===== src/rtl/seven_seg_pkg.sv =====
// Shared types and constants for the seven-segment scanner: FSM state,
// the all-off segment pattern and the active-low hex glyph table.
package seven_seg_pkg;

    typedef enum logic {
        BLANK,
        SHOW
    } scan_state_t;

    localparam logic [6:0] SEG_OFF = 7'b1111111;

    // Active-low, bit 0 = segment a ... bit 6 = segment g; b and d are lowercase.
    localparam logic [6:0] GLYPHS [16] = '{
        7'b1000000, 7'b1111001, 7'b0100100, 7'b0110000,
        7'b0011001, 7'b0010010, 7'b0000010, 7'b1111000,
        7'b0000000, 7'b0010000, 7'b0001000, 7'b0000011,
        7'b1000110, 7'b0100001, 7'b0000110, 7'b0001110
    };

endpackage


===== src/rtl/seven_seg_decode.sv =====
// Combinational hex nibble to active-low seven-segment pattern.
module seven_seg_decode
    import seven_seg_pkg::*;
(
    input  logic [3:0] nibble,
    output logic [6:0] seg
);

    assign seg = GLYPHS[nibble];

endmodule


===== src/rtl/seven_seg_scanner.sv =====
// Time-multiplexed N-digit seven-segment driver with per-slot blanking,
// once-per-frame input snapshot, leading-zero suppression and digit masking.
module seven_seg_scanner
    import seven_seg_pkg::*;
#(
    parameter int NUM_DIGITS   = 4,
    parameter int CLK_HZ       = 6_000_000,
    parameter int REFRESH_HZ   = 60,
    parameter int BLANK_CYCLES = 64,
    parameter int LZ_SUPPRESS  = 1
) (
    input  logic                    clk,
    input  logic                    reset,
    input  logic [4*NUM_DIGITS-1:0] digits,
    input  logic [NUM_DIGITS-1:0]   dp_in,
    input  logic [NUM_DIGITS-1:0]   digit_en,
    output logic [6:0]              seg,
    output logic                    dp,
    output logic [NUM_DIGITS-1:0]   an,
    output logic                    frame_start
);

    localparam int DWELL = CLK_HZ / (REFRESH_HZ * NUM_DIGITS);
    localparam int CW    = $clog2(DWELL);
    localparam int IW    = (NUM_DIGITS > 1) ? $clog2(NUM_DIGITS) : 1;

    localparam logic [CW-1:0] CNT_LAST   = CW'(DWELL - 1);
    localparam logic [CW-1:0] BLANK_LAST = CW'((BLANK_CYCLES > 0) ? BLANK_CYCLES - 1 : 0);
    localparam logic [IW-1:0] IDX_LAST   = IW'(NUM_DIGITS - 1);
    // With no blanking requested a slot starts lit immediately.
    localparam scan_state_t SLOT_ENTRY   = (BLANK_CYCLES > 0) ? BLANK : SHOW;

    if (NUM_DIGITS < 1 || NUM_DIGITS > 8) begin : g_bad_num_digits
        $error("seven_seg_scanner: NUM_DIGITS must be in 1..8");
    end
    if (DWELL <= BLANK_CYCLES) begin : g_bad_dwell
        $error("seven_seg_scanner: DWELL must exceed BLANK_CYCLES");
    end

    scan_state_t             state, state_next;
    logic [CW-1:0]           cnt, cnt_next;
    logic [IW-1:0]           idx, idx_next;
    logic                    armed;
    logic                    take_snap;
    logic [4*NUM_DIGITS-1:0] snap_digits, snap_digits_next;
    logic [NUM_DIGITS-1:0]   snap_dp, snap_dp_next;
    logic [NUM_DIGITS-1:0]   snap_en, snap_en_next;
    logic [NUM_DIGITS-1:0]   suppressed;
    logic                    zero_run;
    logic [3:0]              nibble;
    logic [6:0]              glyph;
    logic [6:0]              seg_next;
    logic                    dp_next;
    logic [NUM_DIGITS-1:0]   an_next;

    seven_seg_decode u_decode (
        .nibble (nibble),
        .seg    (glyph)
    );

    // Outputs are computed from the next-cycle state and snapshot so the
    // pins change on the same edge as the FSM.
    always_comb begin
        state_next = state;
        cnt_next   = cnt;
        idx_next   = idx;
        take_snap  = 1'b0;
        if (!armed) begin
            take_snap  = 1'b1;
            state_next = SLOT_ENTRY;
        end else if (cnt == CNT_LAST) begin
            cnt_next   = '0;
            state_next = SLOT_ENTRY;
            if (idx == IDX_LAST) begin
                idx_next  = '0;
                take_snap = 1'b1;
            end else begin
                idx_next = idx + 1'b1;
            end
        end else begin
            cnt_next = cnt + 1'b1;
            if (state == BLANK && cnt == BLANK_LAST) begin
                state_next = SHOW;
            end
        end

        snap_digits_next = take_snap ? digits   : snap_digits;
        snap_dp_next     = take_snap ? dp_in    : snap_dp;
        snap_en_next     = take_snap ? digit_en : snap_en;

        suppressed = '0;
        zero_run   = 1'b1;
        for (int i = NUM_DIGITS - 1; i >= 0; i--) begin
            zero_run      = zero_run && (snap_digits_next[4*i +: 4] == 4'h0);
            suppressed[i] = zero_run && (i != 0) && (LZ_SUPPRESS != 0);
        end

        nibble   = snap_digits_next[4*idx_next +: 4];
        seg_next = SEG_OFF;
        dp_next  = 1'b1;
        an_next  = '1;
        if (state_next == SHOW && snap_en_next[idx_next]) begin
            an_next[idx_next] = 1'b0;
            dp_next           = ~snap_dp_next[idx_next];
            if (!suppressed[idx_next]) begin
                seg_next = glyph;
            end
        end
    end

    always_ff @(posedge clk) begin
        if (!reset) begin
            state       <= BLANK;
            cnt         <= '0;
            idx         <= '0;
            armed       <= 1'b0;
            snap_digits <= '0;
            snap_dp     <= '0;
            snap_en     <= '0;
            seg         <= SEG_OFF;
            dp          <= 1'b1;
            an          <= '1;
            frame_start <= 1'b0;
        end else begin
            state       <= state_next;
            cnt         <= cnt_next;
            idx         <= idx_next;
            armed       <= 1'b1;
            snap_digits <= snap_digits_next;
            snap_dp     <= snap_dp_next;
            snap_en     <= snap_en_next;
            seg         <= seg_next;
            dp          <= dp_next;
            an          <= an_next;
            frame_start <= take_snap;
        end
    end

endmodule


===== config.mk =====
export PLATFORM = asap7
export DESIGN_NAME = seven_seg_scanner
export DESIGN_NICKNAME = d
export VERILOG_FILES = /design/src/rtl/seven_seg_pkg.sv /design/src/rtl/seven_seg_decode.sv /design/src/rtl/seven_seg_scanner.sv
export SDC_FILE = /design/constraint.sdc
export NUM_CORES = 1
export LEC_CHECK = 0
export BUFFER_PORTS_ARGS = -buffer_cell BUFx2_ASAP7_75t_R
export CORE_MARGIN = 1
export CORE_UTILIZATION = 40
export CORNER = BC
export CTS_BUF_LIST = BUFx16f_ASAP7_75t_R
export DETAILED_ROUTE_END_ITERATION = 10
export PLACE_DENSITY_LB_ADDON = 0.25
export SYNTH_ARGS = -nofsm -noshare
export SYNTH_HDL_FRONTEND = slang
export SYNTH_SLANG_ARGS = --single-unit

===== constraint.sdc =====
# times in ps, capacitances in fF
create_clock -name clk -period 290 [get_ports clk]
set_input_delay 29 -clock clk [delete_from_list [all_inputs] [get_ports clk]]
set_output_delay 29 -clock clk [all_outputs]
set_load 1 [all_outputs]

==> results of run 1 <==
==> critical path, stage by stage, from the launching register on <==
cell	delay (ps)
DFFHQNx1	41
AND5x1	32
AND5x2	27
BUFx3	17
NAND2x1	11
XNOR2x2	37
AOI221x1	26
AO22x2	34
OA211x2	31
OR3x1	20
==> registers in the layout, indices dropped and copies added, names as in the netlist <==
name,count
seg,7
dp,1
an,4
cnt,15
snap_en,4
state,1
snap_dp,4
armed,1
frame_start,1
snap_digits,16
idx,2
==> cell type report <==
cell class	instances	area [µm²]	area share
Multi-Input combinational cell	289	31.6	0.524
Sequential cell	56	16.4	0.271
Timing Repair Buffer	80	6.68	0.111
Tap cell	82	2.39	0.0396
Clock buffer	5	1.60	0.0266
Inverter	33	1.44	0.0239
Clock inverter	3	0.233	0.00387
==> placed cells by master, fill, tap and decap left out, types with 14 or more instances in the layout <==
| cell | synthesis | layout |
|---|---|---|
| OR3x1 | 20 | 19 |
| BUFx3 | 1 | 38 |
| AND2x2 | 39 | 39 |
| OA21x2 | 15 | 15 |
| BUFx2 | 18 | 38 |
| AO21x1 | 14 | 14 |
| NOR2x1 | 33 | 33 |
| INVx1 | 33 | 34 |
| NAND2x1 | 28 | 28 |
| AND3x1 | 18 | 18 |
| DFFHQNx1 | 56 | 53 |
| OR4x1 | 14 | 14 |
| AND4x1 | 16 | 15 |
==> Yosys cell counts <==
| library cell | count |
|---|---|
| DFFHQNx1 | 56 |
| AND2x2 | 39 |
| INVx1 | 33 |
| NOR2x1 | 33 |
| NAND2x1 | 28 |
| OR3x1 | 20 |
| AND3x1 | 18 |
| BUFx2 | 18 |
| AND4x1 | 16 |
| OA21x2 | 15 |
| AO21x1 | 14 |
| OR4x1 | 14 |
| AO211x2 | 10 |
| OR2x2 | 10 |
| AND5x1 | 8 |
| OA211x2 | 8 |
| OR5x1 | 6 |
| XNOR2x2 | 6 |
| AO32x1 | 5 |
| OA31x2 | 5 |
| AO22x1 | 4 |
| AOI211x1 | 4 |
| NAND3x1 | 4 |
| AO221x1 | 3 |
| AOI22x1 | 3 |
| OA22x2 | 3 |
| OAI21x1 | 3 |
| AOI21x1 | 2 |
| BUFx6f | 2 |
| XOR2x2 | 2 |
| AND5x2 | 1 |
| AO22x2 | 1 |
| AO31x2 | 1 |
| AOI221x1 | 1 |
| BUFx3 | 1 |
| MAJx2 | 1 |
| OAI22x1 | 1 |
==> power groups by stage <==
stage | Sequential, mW | Combinational (mW) | Clock [mW]
2_1_floorplan | 0.314 | 0.0884 | 0
3_5_place_dp | 0.316 | 0.108 | 0
6_report | 0.307 | 0.109 | 0.278
4_1_cts | 0.308 | 0.108 | 0.281
5_1_grt | 0.308 | 0.113 | 0.290
3_3_place_gp | 0.316 | 0.107 | 0
==> stage by stage <==
stage                     hold WS [ps]  cell area [µm²]  cells  setup TNS [ps]  utilization
after floorplan                   19.8             51.0    399           -2.70            -
after global placement            47.3             58.4    540               0        0.470
after detailed placement          47.3             58.4    540               0        0.470
after CTS                         23.2             60.2    548               0        0.485
after global routing              22.1             60.3    548               0        0.485
final                             23.4             60.3    548               0        0.485
==> kinds of logic after synthesis <==
kind of cell,count (synthesis),synth area share
buffers and inverters,54,0.0615
adder cells (fa/ha/maj),1,0.00257
XOR/XNOR,8,0.0252
AO/OA/AOI/OAI,83,0.226
AND/OR/NAND/NOR,197,0.364
flip-flops,56,0.320
==> routing by layer <==
layer / part of all wire / up-vias
M4: 0.068 / 35
M7: 0 / -
M5: 0.037 / 0
M2: 0.41 / 1999
M3: 0.48 / 178
M6: 0 / 0
M1: - / 1563
==> final timing paths <==
path / from / to / slack (ps) / cells past startpoint
worst min-delay path: digit_en[0] / snap_en[0]$_SDFF_PN0_ / 23 / 4
worst max register to register: cnt[6]$_SDFFE_PN0P_ / seg[2]$_SDFF_PP1_ / 5 / 9
worst min register to register: snap_en[2]$_SDFF_PN0_ / snap_en[2]$_SDFF_PN0_ / 48 / 2
worst max-delay path: cnt[6]$_SDFFE_PN0P_ / seg[2]$_SDFF_PP1_ / 5 / 9
==> reports/metrics.cfg, run 1 <==
[global_routing]
overflow=0
use_m3=0.144
top_usage_layer=M2
grt_start_max_net_pins=36
gr-usage-m2=0.163
track_usage=0.0713
grt_pass1_vias=3544
m4_usage=0.0168
grt_pass1_wl_mm=1.65

[floorplanning]
die_area_um2=177
core_um2=124
die_y_um=13.3
pin_count=39
die_x_um=13.3
start_util=0.410
rows=41

[placement]
post-dp-hpwl_um=801
dp_slack_ps=0.540
gp_congestion=0.553
port_buffers=38

[logic_synthesis]
syn_inst=399
synth.distinct_cells=37
avgSynthCellArea_um2=0.128
synth_area_um2=51.0
syn_nets=425
synth_top_area_share=0.320
ys_ff_latch=56
yosysTopAreaCell=DFFHQNx1
yosysWarnings=1
seq_area_frac_synth=0.320
synth_area_leaders=DFFHQNx1 32%, AND2x2 6.7%, NOR2x1 5.7%

[clock_tree]
cts_tree=built
cts-htree-levels=2
insertion_delay_ps=35
path_clk_slew_ps=15
cts.path.max_buffers=2
cts_hold_buf=0
clock_sinks=56
cts_buffers=5
root_buffer=BUFx16f
cts_setup_buffers=0
cts_resized=0

[pwr]
p_leak_nw=40.0
combPwrFrac=0.156
p_per_area_nw_per_um2=11500
intPower_mw=0.520
p_total_mw=0.694
ir_worst_vdd_uv=5150
seqPwrFrac=0.443
clkPwrFrac=0.401
switching_share=0.251
p_switching_mw=0.174

[setup_path]
worstPathArrival_ps=314
critical_path.max_fanout=10
end_kind=register
crit_type=reg2reg
required_ps=319
critPathLaunchType=register

[final_layout]
syn_to_final_growth_pct=18.3
diodes=0
drive_gt1_frac=0.421
nFillCells=652
nets=491

[sta]
drv_slew=0
hold_viol=0
max_freq_mhz=3510
fin_crit_sh=0.982
layout_setup_ws_ps=5.25
rsz0062_at_grt=no
period_needed_ps=285
setup_viol=0
worst_pin_slew_ps=78.3
finClkSkew_ps=4.34
slew_headroom=0.755

[detailed_routing]
route.detailed.drc=0
dr_wl_m4_um=70
wl_per_cell_um=1.88
drtIter0Drc=102
postRouteAntennaNets=0
routed_wl_mm=1.03
viasPerCell=6.89
vias=3775
wl_m3_um=496
m2Wirelength_um=426
drtPass1Iterations=4

[run_status]
outcome=completed

[job]
maxCapViolations=0

[hold_path]
worstHoldPathType=in2reg

Power figures use the tool's default switching activity.
==> run 2: changes to the inputs <==
clock period = 237 ps   (was 290 ps; I/O delays follow)
==> reports/metrics.cfg, run 2 (same netlist as run 1, synthesis figures left out) <==
[sta]
setup_viol=14
period_needed_ps=280
fin_crit_sh=1.18
max_freq_mhz=3580
rsz0062_at_grt=yes
worst_pin_slew_ps=67.3
finClkSkew_ps=3.40
layout_setup_ws_ps=-42.7
hold_viol=0
slew_headroom=0.790
drv_slew=0

[final_layout]
diodes=0
nFillCells=665
top_regs=snap_digits: 16 flops, cnt: 15 flops, seg: 7 flops
top_register=snap_digits
layout_common_cells=75 x BUFx3, 54 x DFFHQNx1, 39 x AND2x2, 38 x BUFx2
largest_reg_flops=16
final_common_cell=BUFx3
drive_gt1_frac=0.477
syn_to_final_growth_pct=27.6
nets=534
fin_util=0.524

[detailed_routing]
drtIter0Drc=100
postRouteAntennaNets=0
route.detailed.drc=0
vias=4052
routed_wl_mm=1.12
wl_per_cell_um=1.90
drtPass1Iterations=4
viasPerCell=6.86

[setup_path]
critPathBufInv=1
slowest_delay_ps=41
worstPathArrival_ps=308
crit_type=reg2reg
crit_top_cell=XNOR2x2
critPathLaunchType=register
r2r-start=cnt[10]$_SDFFE_PN0P_
critPathTopFamily=simple AND/OR/NAND/NOR gates
slowest_stage=DFFHQNx1
startpoint=cnt[10]$_SDFFE_PN0P_
required_ps=266
path_cells=AND5x1 -> AND5x2 -> AND3x4 -> XNOR2x2 -> BUFx6f -> AO211x2 -> AND4x2 -> XNOR2x2 -> AO221x1
critical_path.max_fanout=8
end_kind=register

[floorplanning]
rows=41
die_area_um2=177
die_y_um=13.3
start_util=0.410
core_um2=124
die_x_um=13.3
pin_count=39

[pwr]
intPower_mw=0.643
p_total_mw=0.857
seqPwrFrac=0.439
switching_share=0.249
p_leak_nw=46.2
combPwrFrac=0.169
p_switching_mw=0.214
p_per_area_nw_per_um2=13200
ir_worst_vdd_uv=10000
clkPwrFrac=0.391

[clock_tree]
cts_hold_buf=0
cts_buffers=5
insertion_delay_ps=34
cts.path.max_buffers=2
cts_tree=built
root_buffer=BUFx16f
cts-htree-levels=2
path_clk_slew_ps=11
clock_sinks=56

[run_status]
outcome=finished with violations
violations=setup timing

[placement]
gp_congestion=0.565
port_buffers=38
dp_slack_ps=-47.5
post-dp-hpwl_um=871

[global_routing]
grt_start_max_net_pins=36
track_usage=0.0794
grt_pass1_vias=3890
grt_pass1_wl_mm=1.82
overflow=0

[hold_path]
worstHoldPathType=in2reg
worstHoldStart=digits[7]

[job]
maxCapViolations=0

## run 2: cell count changes in the layout (fill, tap and decap cells not counted), sizes merged
cell / change
BUF: +43
## run 2: path summary, 6_finish.rpt
path / slack [ps] / end / depth (start not counted)
setup reg to reg: -43 / seg[1]$_SDFF_PP1_ / 9
setup / recovery: -43 / seg[1]$_SDFF_PP1_ / 9
hold reg to reg: 48 / snap_en[1]$_SDFF_PN0_ / 2
hold / removal: 18 / snap_digits[7]$_SDFF_PN0_ / 3
## run 2: power by group through the flow
stage          sequential [mW]  clock (mW)  combinational [mW]
2_1_floorplan            0.385           0               0.110
3_3_place_gp             0.387           0               0.139
3_5_place_dp             0.387           0               0.140
4_1_cts                  0.377       0.339               0.144
5_1_grt                  0.377       0.351               0.151
6_report                 0.377       0.335               0.145
## run 2: layer usage
metal  up-vias  share of wire  track usage  wire, µm
M7           -              0            0         0
M4          38          0.068       0.0215        76
M1        1649              -            -         -
M6           0              0            0         0
M2        2177           0.39        0.171       438
M3         188           0.50        0.164       558
M5           0          0.042       0.0313        47
## run 2: through the flow
stage	instance area [µm²]	hold slack [ps]	instances	setup TNS, ps
floorplan	51.3	14.5	399	-536
global placement	61.5	47.1	572	-399
detailed placement	61.5	47.3	572	-430
CTS	64.6	17.2	587	-345
global route	65.1	17.9	591	-444
finish	65.1	18.4	591	-372
## run 2: layout make-up
cell class              count  area (µm²)  share of cell area
repair buffers            123        10.8               0.166
inverters                  33        1.44              0.0222
clock buffers               5        1.60              0.0246
flip-flops and latches     56        16.4               0.251
multi-input cells         289        32.3               0.497
well taps                  82        2.39              0.0367
clock inverters             3       0.190             0.00291
## run 2: timing repair
item	CTS	global route
endpoints found under the setup margin	16	16
setup buffers	7	6
resized for setup	6	2
pin swaps	18	20
## run 2: worst register-to-register path: cells and delay by family, from the launching register on
kind	cells	stage delay, ps
xor gates and xnor gates	2	54
and+or+nand+nor	4	117
buffers and inverters	1	17
DFF	1	41
AOI/OAI and AO/OA	2	46
